[src/rtl/shift_arb_pkg.sv]
// shift_arb_pkg -- shared types for the shift_arb arbiter/delay-line block.
//   state_e     : controller states (RUN, DRAIN)
//   stage_t     : pipeline stage layout {valid, id, data}, sized for the
//                 default configuration (4 requesters, 8-bit beats).
//                 shift_arb builds the same layout from its own parameters.
//   stage_width : packed width of a stage for a given configuration.
package shift_arb_pkg;

  typedef enum logic {
    RUN   = 1'b0,
    DRAIN = 1'b1
  } state_e;

  localparam int DEF_NUM_REQ    = 4;
  localparam int DEF_DATA_WIDTH = 8;
  localparam int DEF_ID_W       = $clog2(DEF_NUM_REQ);

  typedef struct packed {
    logic                      valid;
    logic [DEF_ID_W-1:0]       id;
    logic [DEF_DATA_WIDTH-1:0] data;
  } stage_t;

  function automatic int stage_width(input int num_req, input int data_width);
    return 1 + $clog2(num_req) + data_width;
  endfunction

endpackage

[src/rtl/shift_arb_rr_pick.sv]
// rr_pick -- combinational round-robin picker.
// Ports:
//   req   : request vector
//   last  : index of the previous winner; search starts at last+1 and wraps
//   grant : one-hot winner (all 0 when no request)
//   idx   : encoded winner index (0 when no request)
module rr_pick #(
  parameter int NUM_REQ = 4
) (
  input  logic [NUM_REQ-1:0]         req,
  input  logic [$clog2(NUM_REQ)-1:0] last,
  output logic [NUM_REQ-1:0]         grant,
  output logic [$clog2(NUM_REQ)-1:0] idx
);

  localparam int ID_W = $clog2(NUM_REQ);

  logic found;

  // First pass takes the lowest request above last; the second pass wraps
  // around to the lowest request overall.
  always_comb begin
    grant = '0;
    idx   = '0;
    found = 1'b0;
    for (int j = 0; j < NUM_REQ; j++) begin
      if (!found && req[j] && (j > int'(last))) begin
        grant[j] = 1'b1;
        idx      = ID_W'(j);
        found    = 1'b1;
      end
    end
    for (int j = 0; j < NUM_REQ; j++) begin
      if (!found && req[j]) begin
        grant[j] = 1'b1;
        idx      = ID_W'(j);
        found    = 1'b1;
      end
    end
  end

endmodule

[src/rtl/shift_reg.sv]
// shift_reg -- fixed-depth delay line, every stage advances every cycle.
// Ports:
//   clk  : clock, rising edge
//   rst  : synchronous active-high reset, clears every stage to 0
//   d    : word entering stage 0
//   q    : word leaving the last stage (NUM_REGS cycles after entry)
module shift_reg #(
  parameter int DATA_WIDTH = 8,
  parameter int NUM_REGS   = 10
) (
  input  logic                  clk,
  input  logic                  rst,
  input  logic [DATA_WIDTH-1:0] d,
  output logic [DATA_WIDTH-1:0] q
);

  logic [DATA_WIDTH-1:0] regs [NUM_REGS];

  always_ff @(posedge clk) begin
    if (rst) begin
      for (int i = 0; i < NUM_REGS; i++) regs[i] <= '0;
    end else begin
      regs[0] <= d;
      for (int i = 1; i < NUM_REGS; i++) regs[i] <= regs[i-1];
    end
  end

  assign q = regs[NUM_REGS-1];

endmodule

[src/rtl/shift_arb.sv]
// shift_arb -- round-robin arbiter feeding a fixed-latency delay line, with
// a drain handshake that stops accepting until the pipeline is empty.
//
//   state | meaning
//   ------+-----------------------------------------------------------
//   RUN   | accepting one beat per cycle, round-robin
//   DRAIN | no grants; waits for occupancy 0, then pulses drain_done
//
// Ports:
//   clk, rst   : clock (rising edge), synchronous active-high reset
//   req_valid  : per-requester beat offered
//   req_data   : requester i owns [i*DATA_WIDTH +: DATA_WIDTH]
//   req_ready  : one-hot grant, only for a requester with valid
//   drain      : one-cycle pulse requesting a pipeline drain
//   lock       : (SHIFT_ARB_LOCK_EN only) requester keeps grant while locked
//   rsp_valid  : one-hot owner of the beat leaving the pipeline
//   rsp_data   : beat leaving the pipeline; holds last value on bubbles
//   drain_done : one-cycle pulse when a drain completes
//   busy       : occupancy nonzero or draining
//
// Optional feature macro: SHIFT_ARB_LOCK_EN (adds the lock input).
module shift_arb
  import shift_arb_pkg::*;
#(
  parameter int DATA_WIDTH = 8,
  parameter int NUM_REQ    = 4,
  parameter int NUM_REGS   = 10
) (
  input  logic                          clk,
  input  logic                          rst,
  input  logic [NUM_REQ-1:0]            req_valid,
  input  logic [NUM_REQ*DATA_WIDTH-1:0] req_data,
  output logic [NUM_REQ-1:0]            req_ready,
  input  logic                          drain,
`ifdef SHIFT_ARB_LOCK_EN
  input  logic [NUM_REQ-1:0]            lock,
`endif
  output logic [NUM_REQ-1:0]            rsp_valid,
  output logic [DATA_WIDTH-1:0]         rsp_data,
  output logic                          drain_done,
  output logic                          busy
);

  localparam int ID_W  = $clog2(NUM_REQ);
  localparam int OCC_W = $clog2(NUM_REGS + 1);
  localparam int ST_W  = stage_width(NUM_REQ, DATA_WIDTH);

  typedef struct packed {
    logic                  valid;
    logic [ID_W-1:0]       id;
    logic [DATA_WIDTH-1:0] data;
  } pipe_t;

  state_e                state;
  logic [OCC_W-1:0]      occ;
  logic [ID_W-1:0]       last_grant;
  logic [DATA_WIDTH-1:0] rsp_hold;
  logic                  rst_d;

  logic [NUM_REQ-1:0]    pick_grant;
  logic [ID_W-1:0]       pick_idx;
  logic [NUM_REQ-1:0]    sel_grant;
  logic [ID_W-1:0]       sel_idx;
  logic                  grant_en;
  logic                  accept;
  logic                  emit;
  pipe_t                 pipe_in;
  pipe_t                 pipe_out;

  rr_pick #(.NUM_REQ(NUM_REQ)) u_pick (
    .req   (req_valid),
    .last  (last_grant),
    .grant (pick_grant),
    .idx   (pick_idx)
  );

`ifdef SHIFT_ARB_LOCK_EN
  logic lock_hold;
  assign lock_hold = req_valid[last_grant] & lock[last_grant];
  assign sel_grant = lock_hold ? (NUM_REQ'(1) << last_grant) : pick_grant;
  assign sel_idx   = lock_hold ? last_grant : pick_idx;
`else
  assign sel_grant = pick_grant;
  assign sel_idx   = pick_idx;
`endif

  // Grants are withheld during reset and the cycle after it, and in DRAIN
  // (which also makes drain override lock).
  assign grant_en  = (state == RUN) && !rst && !rst_d;
  assign req_ready = grant_en ? sel_grant : '0;
  assign accept    = |(req_valid & req_ready);

  always_comb begin
    pipe_in = '0;
    if (accept) begin
      pipe_in.valid = 1'b1;
      pipe_in.id    = sel_idx;
      pipe_in.data  = req_data[int'(sel_idx)*DATA_WIDTH +: DATA_WIDTH];
    end
  end

  shift_reg #(.DATA_WIDTH(ST_W), .NUM_REGS(NUM_REGS)) u_pipe (
    .clk (clk),
    .rst (rst),
    .d   (pipe_in),
    .q   (pipe_out)
  );

  assign emit = pipe_out.valid;

  always_ff @(posedge clk) begin
    rst_d <= rst;
    if (rst) begin
      state      <= RUN;
      occ        <= '0;
      last_grant <= ID_W'(NUM_REQ - 1);
      rsp_hold   <= '0;
    end else begin
      case (state)
        RUN:     if (drain) state <= DRAIN;
        DRAIN:   if (occ == '0) state <= RUN;
        default: state <= RUN;
      endcase
      if (accept) last_grant <= sel_idx;
      case ({accept, emit})
        2'b10:   occ <= occ + OCC_W'(1);
        2'b01:   occ <= occ - OCC_W'(1);
        default: occ <= occ;
      endcase
      if (emit) rsp_hold <= pipe_out.data;
    end
  end

  assign rsp_valid  = (emit && !rst) ? (NUM_REQ'(1) << pipe_out.id) : '0;
  assign rsp_data   = rst ? '0 : (emit ? pipe_out.data : rsp_hold);
  assign busy       = !rst && ((occ != '0) || (state == DRAIN));
  assign drain_done = !rst && (state == DRAIN) && (occ == '0);

`ifndef SYNTHESIS
  occ_overflow: assert property (@(posedge clk) disable iff (rst)
    !(accept && !emit && (occ == OCC_W'(NUM_REGS))));
  occ_underflow: assert property (@(posedge clk) disable iff (rst)
    !(emit && !accept && (occ == '0)));
  occ_bound: assert property (@(posedge clk) disable iff (rst)
    occ <= OCC_W'(NUM_REGS));
`endif

endmodule

[config.mk]
export PLATFORM = asap7
export DESIGN_NAME = shift_arb
export DESIGN_NICKNAME = d
export VERILOG_FILES = /design/src/rtl/shift_arb_pkg.sv /design/src/rtl/shift_arb_rr_pick.sv /design/src/rtl/shift_reg.sv /design/src/rtl/shift_arb.sv
export SDC_FILE = /design/constraint.sdc
export NUM_CORES = 1
export LEC_CHECK = 0
export ABC_CLOCK_PERIOD_IN_PS = 580
export BUFFER_PORTS_ARGS = -buffer_cell BUFx2_ASAP7_75t_R
export CORE_MARGIN = 1.5
export CORE_UTILIZATION = 62
export CORNER = BC
export DETAILED_ROUTE_END_ITERATION = 10
export PLACE_DENSITY = 0.83
export SYNTH_ARGS = -nofsm -noshare
export SYNTH_HDL_FRONTEND = slang
export SYNTH_SLANG_ARGS = --single-unit
[constraint.sdc]
# times in ps, capacitances in fF
create_clock -name clk -period 580 [get_ports clk]
set_input_delay 145 -clock clk [delete_from_list [all_inputs] [get_ports clk]]
set_output_delay 145 -clock clk [all_outputs]
set_load 5 [all_outputs]
==> results of run 1 <==
-- routing by layer --
| layer | wire length [µm] | up-vias | share of wire (%) |
|---|---|---|---|
| M3 | 369 | 126 | 49 |
| M1 | - | 1380 | - |
| M2 | 277 | 1589 | 37 |
| M6 | 0 | 0 | 0 |
| M4 | 82 | 38 | 11 |
| M7 | 0 | - | 0 |
| M5 | 27 | 2 | 3.6 |
-- cell usage in the layout, fill, tap and decap left out, types with 2 or more instances in the layout --
cell	count
AND2x2	8
AND3x1	11
AND4x1	3
AO21x1	8
AO221x1	2
AOI21x1	2
AOI221x1	2
BUFx12	3
BUFx2	57
BUFx24	4
BUFx4	16
DFFHQNx1	126
INVx1	24
INVx2	2
INVx3	3
INVx5	2
INVx6	2
NAND2x1	13
NOR2x1	102
OA211x2	10
OA21x2	41
OR2x2	4
OR3x1	2
OR4x1	5
XNOR2x2	3
-- worst max-delay path, delay by kind of cell --
family | cells | cell delay (ps)
AOI/OAI and AO/OA | 2 | 60
buffers and inverters | 2 | 36
and+or+nand+nor | 2 | 45
-- path summary, 6_finish.rpt --
| check | startpoint | to | slack (ps) | depth (start not counted) |
|---|---|---|---|---|
| worst min register to register | u_pipe.regs[6][8]$_SDFF_PP0_ | u_pipe.regs[7][8]$_SDFF_PP0_ | 28 | 1 |
| worst max-delay path | req_valid[2] | req_ready[1] | 147 | 6 |
| worst min-delay path | u_pipe.regs[6][8]$_SDFF_PP0_ | u_pipe.regs[7][8]$_SDFF_PP0_ | 28 | 1 |
| worst max register to register | state$_SDFF_PP0_ | occ[2]$_SDFFE_PP0P_ | 345 | 10 |
-- sequential cells by signal (all words and copies together), names as in the netlist --
register     flops
rst_d            1
last_grant       2
state            1
rsp_hold         8
u_pipe.regs    110
occ              4
-- final cells by class --
| class | count | share of cell area [%] |
|---|---|---|
| clock buffers | 26 | 6.13 |
| clock inverters | 6 | 0.822 |
| inverters | 27 | 1.75 |
| multi-input cells | 224 | 30.6 |
| flip-flops and latches | 126 | 51.8 |
| well taps | 72 | 2.96 |
| repair buffers | 57 | 5.98 |
-- through the flow --
step / util (%) / power, mW
after floorplan: - / 0.393
after global placement: 68.3 / 0.400
after detailed placement: 68.3 / 0.401
after CTS: 73.4 / 0.728
after global routing: 73.4 / 0.740
final: 73.4 / 0.724
-- logic make-up after synthesis --
group / Yosys count / share of synthesized area, %
simple gates: 152 / 22.1
buf+inv: 48 / 4.89
xor+xnor: 4 / 1.07
compound gates: 67 / 11.7
flops: 126 / 59.8
fa+ha+maj: 1 / 0.332
-- report_power, final --
group	internal, mW	switching (mW)
logic	0.0249	0.0266
clock network	0.207	0.128
registers	0.334	0.00349
total	0.566	0.158
==> run summary, run 1 <==
GR peak layer: M3
critical path's slowest cell: AOI21x1
worst hold slack: 27.6 ps
final count of pins violating max slew: 0
Final Non-Filler Cells: 538
crit share post-route: 74.7%
share of flip-flops with an asynchronous set or reset: 0%
DP Area: 66.0 µm²
diodes inserted: 0
total setup buffers inserted after CTS: 0
top cells by count, synth: 126 x DFFHQNx1, 102 x NOR2x1, 41 x OA21x2
largest net degree at the start of global routing: 102
root buffer cell: BUFx2
width of the die: 13.0 µm
Syn Nets: 438
Distinct cells, synth: 30
Final Skew: 4.54 ps
area grow syn2layout: 15.5%
DRC: 0
CP Cell Sequence: BUFx2 -> OR2x2 -> AO21x1 -> AOI21x1 -> AND2x2 -> BUFx2
CP dominant cell by count: BUFx2
initial drt markers: 69
hold_buf cts: 0
LEAKAGE: 41.4 nW
most common cell in the synthesized netlist: DFFHQNx1
grt M4 use: 4.26%
share of cells above drive strength 1: 34.8%
fin nets: 493
VDD IR max: 4.66 mV
GRT Resource Usage Total: 6.02%
area fraction of the dominant cell type after synthesis: 59.8%
clock sink count: 126
kind of critical path: input port to primary output
arrival time worst endpoint: 288 ps
crit path time final: 433 ps
clock latency at the later pin of the worst-skew pair: 60 ps
area of the multi-input gates: 21.7 µm²
Area contributors post-synth: DFFHQNx1 60%, NOR2x1 15%, OA21x2 6.8%
Setup violations, final: 0
Syn. warnings: 1
Clock Pin Slew Worst Setup and Hold Paths: 17 ps
first-pass GRT wire length: 1310 µm
GR Layer Usage M2: 11.1%
status: finished clean
Synth Flop Type: DFFHQNx1
relative slew slack: 38.9%
Post-DRT Antenna Nets: 0
DR vias: 3135
Post-CTS Resized: 0
CP Max Fanout: 18
Core Area: 96.6 µm²
CP peak stage delay: 41 ps
HPWL Detailed: 549 µm
Die Height: 13.0 µm
vias in the first global route: 3155
Hold Vio Cnt, Final: 0
FMAX: 2310 MHz
setup ws final: 147 ps
setup TNS: 0 ps
Post-Synthesis Cells: 398
routability cong.: 0.510
Hold/Removal Path Class: register to register
unrepaired setup endpoints after global routing: false
H-tree depth: 4
Mean Syn Cell Area: 0.154 µm²
Die Area: 168 µm²
Placed Cells: 506
register area share after synthesis: 59.8%
num rows: 36
Worst-Margin Slew: 196 ps
crit end category: primary output
Starting Density: 63.6%
WL/cell: 1.41 µm
Synth area leader: DFFHQNx1
TritonCTS Buffers: 17
Seq cells post-synth: 126
GR Util M3: 11.8%
Mapped Area: 61.4 µm²
maxcap violations: 0
drt pass-1 iters: 3
register area: 36.7 µm²
CTS tree: done
Critical Path Start Type: input port
fillcell total: 454
IO Count: 57
PwrDens: 10200 nW/µm²
IO buf count: 56
Clock Tree Buf Depth: 2
aggregate global routing overflow: 0
WL final: 757 µm
WP data required: 435 ps
DR vias/cell: 5.83
pre-CTS WS: 146 ps
final instance area: 70.9 µm²
(Power assumes the default switching activity.)
==> inputs of run 2 (changes only) <==
- ABC_CLOCK_PERIOD_IN_PS: 580 -> 450
- CORE_UTILIZATION: 62 -> 57
- PLACE_DENSITY: 0.83 -> 0.77
- clock period: 580 -> 450 ps (I/O delays scaled with it)
==> run 2 against run 1 <==
Effect of this change:
- clock skew decreased by 0.25 ps
- clock power rose by 2%
- power is 17% higher
- wire length decreased by 0.40%
- hold slack better by 2.1 ps
- final area shrank 1.2%
- via count shrank 1.7%
- setup slack got worse by 64 ps
- non-clock buffer count unchanged
- combinational power increased by 28%
- utilization shrank 7.5 points
- critical path depth shrank 1
==> run summary, run 2 (synthesis results as in run 1) <==
status: finished clean
FMAX: 2720 MHz
M2 wire length: 289 µm (+4.3%)
Final Skew: 4.29 ps (-0.253 ps)
Clock Pin Slew Worst Setup and Hold Paths: 18 ps (about the same)
largest reg by FF count: u_pipe.regs
Core Area: 106 µm² (+10%)
unrepaired setup endpoints after global routing: false
DR vias/cell: 5.69 (-2.4%)
Worst-Margin Slew: 237 ps (+41.7 ps)
Final Power: 845 µW (+17%)
critical path's slowest cell: DFFHQNx1
setup TNS: 0 ps (unchanged)
clock sink count: 126 (unchanged)
Reg power frac: 51.4% (+4.9 points)
WL final: 754 µm (-0.40%)
kind of critical path: register to primary output
LEAKAGE: 40.1 nW (-3.1%)
num rows: 38 (+5.6%)
area grow syn2layout: 14.1%
most frequent cells in the layout: 126 x DFFHQNx1, 102 x NOR2x1, 57 x BUFx2, 41 x OA21x2, 24 x INVx1
fillcell total: 530 (+17%)
Core Util, Final: 65.9% (-7.5 points)
register area: 36.7 µm² (unchanged)
largest net degree at the start of global routing: 104 (+2.0%)
PwrDens: 12100 nW/µm² (+18%)
CP peak stage delay: 63 ps (+22 ps)
DR WL M3: 358 µm (-3.0%)
width of the die: 13.4 µm (+3.3%)
GRT Resource Usage Total: 5.48% (-0.55 points)
maxcap violations: 0 (unchanged)
WP data required: 338 ps (-97 ps)
IO Count: 57 (unchanged)
CTS tree: done
Top Registers: u_pipe.regs: 110 flops, rsp_hold: 8 flops, occ: 4 flops
hold_buf cts: 0 (unchanged)
P_int: 641 µW (+13%)
crit path time final: 368 ps
CP dominant cell by count: AO21x1
Post-DRT Antenna Nets: 0 (unchanged)
Die Height: 13.4 µm (+3.3%)
H-tree depth: 4 (unchanged)
relative slew slack: 25.8% (-13 points)
final count of pins violating max slew: 0 (unchanged)
aggregate global routing overflow: 0 (unchanged)
total setup buffers inserted after CTS: 0 (unchanged)
drt pass-1 iters: 2 (-1)
DRC: 0 (unchanged)
IO buf count: 56 (unchanged)
Starting Density: 57.7% (-5.9 points)
number of flip-flops in the largest register: 110 (unchanged)
arrival time worst endpoint: 255 ps (-33 ps)
routed wl M4: 76 µm (-7.3%)
Post-CTS Resized: 0 (unchanged)
first-pass GRT wire length: 1280 µm (-1.9%)
routability cong.: 0.516 (+1.1%)
CP Cell Sequence: AO21x1 -> AO21x1 -> AOI21x1 -> AND2x2 -> BUFx2
combinational share of power: 7.8% (+0.7 points)
Hold Vio Cnt, Final: 0 (unchanged)
fin nets: 493 (unchanged)
root buffer cell: BUFx2
Setup violations, final: 0 (unchanged)
Clk pwr share: 40.7% (-5.6 points)
CP Max Fanout: 18 (unchanged)
TritonCTS Buffers: 17 (unchanged)
Clock Tree Buf Depth: 2 (unchanged)
Critical Path Start Type: register
clock latency at the later pin of the worst-skew pair: 60 ps (about the same)
area of the multi-input gates: 21.7 µm² (unchanged)
VDD IR max: 4.62 mV (-0.94%)
crit end category: primary output
WL/cell: 1.39 µm (-1.1%)
vias in the first global route: 3125 (-0.95%)
crit share post-route: 81.7%
Die Area: 179 µm² (+6.7%)
Hold/Removal Path Class: register to register
Sw Share: 24.2% (+2.3 points)
DR vias: 3083 (-1.7%)
diodes inserted: 0 (unchanged)
HPWL Detailed: 547 µm (-0.35%)
share of cells above drive strength 1: 34.8% (unchanged)
worst hold slack: 29.6 ps (+2.07 ps)
commonest non-fill, non-tap cell in the layout: DFFHQNx1
Sw Pwr: 204 µW (+29%)
initial drt markers: 60 (-13%)
[run 2: critical path: cells and delay by family (launching register included)]
| family | cells | cell delay, ps |
|---|---|---|
| and+or+nand+nor | 1 | 26 |
| buffers and inverters | 1 | 19 |
| DFF | 1 | 62 |
| AOI/OAI and AO/OA | 3 | 85 |
[run 2: through the flow]
stage | worst slack [ps] | cells | cell area (µm²)
finish | 82.4 | 542 | 70.1
global route | 68.7 | 542 | 70.1
CTS | 79.6 | 542 | 70.1
detailed placement | 83.0 | 510 | 66.1
global placement | 85.4 | 510 | 66.1
floorplan | 124 | 398 | 61.4
[run 2: final cells by class]
| class | count | area share (%) |
|---|---|---|
| Sequential cell | 126 | 52.4 |
| Multi-Input combinational cell | 224 | 30.9 |
| Timing Repair Buffer | 57 | 6.05 |
| Clock buffer | 23 | 4.20 |
| Tap cell | 76 | 3.16 |
| Inverter | 27 | 1.77 |
| Clock inverter | 9 | 1.50 |
[run 2: final timing paths]
kind / start / endpoint / slack, ps / depth (start not counted)
setup / recovery: last_grant[1]$_SDFFE_PP1P_ / req_ready[1] / 82 / 5
hold / removal: u_pipe.regs[3][9]$_SDFF_PP0_ / u_pipe.regs[4][9]$_SDFF_PP0_ / 30 / 1
setup reg to reg: u_pipe.regs[9][10]$_SDFF_PP0_ / occ[2]$_SDFFE_PP0P_ / 216 / 7
hold reg to reg: u_pipe.regs[3][9]$_SDFF_PP0_ / u_pipe.regs[4][9]$_SDFF_PP0_ / 30 / 1
[run 2: per-layer routing]
| metal | global-route usage (%) | share of wire [%] | vias to the layer above |
|---|---|---|---|
| M1 | - | - | 1381 |
| M2 | 9.76 | 38 | 1550 |
| M3 | 10.8 | 47 | 123 |
| M4 | 3.86 | 10 | 29 |
| M5 | 2.59 | 3.8 | 0 |
| M6 | 0 | 0 | 0 |
| M7 | 0 | 0 | - |
[run 2: power by group through the flow]
stage                     logic, mW  clock network (mW)  registers [mW]
final                        0.0663               0.344           0.435
after global routing         0.0693               0.361           0.434
after CTS                    0.0664               0.349           0.435
after detailed placement     0.0664                   0           0.450
after global placement       0.0656                   0           0.450
after floorplan              0.0577                   0           0.449
==> inputs of run 3 (changes only) <==
- ABC_CLOCK_PERIOD_IN_PS: 450 -> 370
- clock period: 450 -> 370 ps (I/O delays scaled with it)
==> run 3 against run 2 <==
Effect of this change:
- critical path depth decreased by 2
- die area unchanged
- final area increased by 1.0%
- hold slack got worse by 1.4 ps
- sequential power increased by 22%
- global-route usage decreased by 0.052 points
- count of clock-buffer cells in the layout increased by 1
- cell count increased by 0.55%
- utilization increased by 0.67 points
- first-iteration DRC count increased by 20%
- register-to-register slack got worse by 78 ps
- critical path type unchanged
- critical endpoint is now rsp_valid[0]
==> run summary, run 3 (synthesis results as in run 1) <==
status: finished clean
TritonCTS Buffers: 17 (unchanged)
FMAX: 3080 MHz
final instance area: 70.8 µm² (+1.0%)
num rows: 38 (unchanged)
number of flip-flops in the largest register: 110 (unchanged)
Die Area: 179 µm² (unchanged)
H-tree depth: 4 (unchanged)
root buffer cell: BUFx2
DR vias: 3151 (+2.2%)
Post-DRT Antenna Nets: 0 (unchanged)
PwrDens: 15100 nW/µm² (+25%)
IO buf count: 56 (unchanged)
Core Area: 106 µm² (unchanged)
unrepaired setup endpoints after global routing: false
Clock Tree Buf Depth: 2 (unchanged)
commonest non-fill, non-tap cell in the layout: DFFHQNx1
first-pass GRT wire length: 1280 µm (-0.23%)
Hold/Removal Path Class: register to register
Worst-Margin Slew: 173 ps (-64.8 ps)
R2R Setup Slk: 137 ps (-78 ps)
VDD IR max: 5.92 mV (+28%)
WL final: 737 µm (-2.3%)
Top Registers: u_pipe.regs: 110 flops, rsp_hold: 8 flops, occ: 4 flops
share of cells above drive strength 1: 35.2% (+0.42 points)
most frequent cells in the layout: 126 x DFFHQNx1, 102 x NOR2x1, 56 x BUFx2, 41 x OA21x2, 24 x INVx1
DR top layer: M5
CP Max Fanout: 23 (+5)
largest reg by FF count: u_pipe.regs
routability cong.: 0.519 (+0.66%)
routed wl M4: 84 µm (+11%)
vias in the first global route: 3139 (+0.45%)
IO Count: 57 (unchanged)
kind of critical path: register to primary output
crit end category: primary output
Final Skew: 4.49 ps (+0.197 ps)
DRC: 0 (unchanged)
clock sink count: 126 (unchanged)
Starting Density: 57.7% (unchanged)
DP Area: 66.4 µm² (+0.40%)
total setup buffers inserted after CTS: 0 (unchanged)
clock latency at the later pin of the worst-skew pair: 60 ps (about the same)
Final Power: 1.07 mW (+26%)
Die Height: 13.4 µm (unchanged)
largest net degree at the start of global routing: 71 (-32%)
fin nets: 496 (+0.61%)
relative slew slack: 46.1% (+20 points)
Post-CTS Resized: 0 (unchanged)
width of the die: 13.4 µm (unchanged)
worst hold slack: 28.2 ps (-1.41 ps)
crit path time final: 325 ps
WP data required: 278 ps (-60 ps)
HPWL Detailed: 543 µm (-0.71%)
DR WL M3: 347 µm (-3.1%)
DR vias/cell: 5.78 (+1.6%)
final count of pins violating max slew: 0 (unchanged)
hold_buf cts: 0 (unchanged)
area grow syn2layout: 15.3%
Hold Vio Cnt, Final: 0 (unchanged)
GRT Resource Usage Total: 5.42% (-0.052 points)
Clock Pin Slew Worst Setup and Hold Paths: 17 ps (about the same)
WL/cell: 1.35 µm (-2.8%)
initial drt markers: 72 (+20%)
M2 wire length: 284 µm (-1.7%)
setup TNS: 0 ps (unchanged)
crit share post-route: 87.9%
CTS tree: done
drt pass-1 iters: 2 (unchanged)
diodes inserted: 0 (unchanged)
Critical Path Start Type: register
LEAKAGE: 40.8 nW (+1.8%)
aggregate global routing overflow: 0 (unchanged)
Setup violations, final: 0 (unchanged)
arrival time worst endpoint: 233 ps (-22 ps)
maxcap violations: 0 (unchanged)
run 3: routing by layer:
metal	global-route usage (%)	vias up
M3	10.6	130
M5	1.72	0
M2	10.0	1602
M4	4.46	32
M6	0	0
M7	0	-
M1	-	1387
run 3: per-stage QoR:
step           setup WS (ps)  cells  util, %
5_1_grt                 29.5    545     66.6
3_5_place_dp            55.3    513     62.4
3_3_place_gp            61.3    513     62.4
2_1_floorplan           84.3    398        -
4_1_cts                 40.9    545     66.6
6_report                44.9    545     66.6
run 3: worst paths after layout:
kind	start	to	depth (start not counted)
min	u_pipe.regs[1][5]$_SDFF_PP0_	u_pipe.regs[2][5]$_SDFF_PP0_	1
max	u_pipe.regs[9][10]$_SDFF_PP0_	rsp_valid[0]	3
max reg2reg	u_pipe.regs[9][10]$_SDFF_PP0_	occ[2]$_SDFFE_PP0P_	7
min reg2reg	u_pipe.regs[1][5]$_SDFF_PP0_	u_pipe.regs[2][5]$_SDFF_PP0_	1
run 3: power by group:
group	switching (mW)	internal [mW]	total, mW
combinational	0.0414	0.0399	0.0814
sequential	0.00548	0.523	0.529
clock	0.199	0.259	0.458
run 3: cell type report:
class | instances | area, µm²
clock inverter | 8 | 0.933
fill | 526 | 35.5
clock buffer | 24 | 3.51
timing repair buffer | 60 | 4.51
multi-input combinational | 224 | 21.7
sequential | 126 | 36.7
inverter | 27 | 1.24
tap | 76 | 2.22
run 3: worst max-delay path, cell delays in order (launching register included):
cell and delay (ps):
DFFHQNx1 92, INVx1 33, AND4x1 26, BUFx2 20
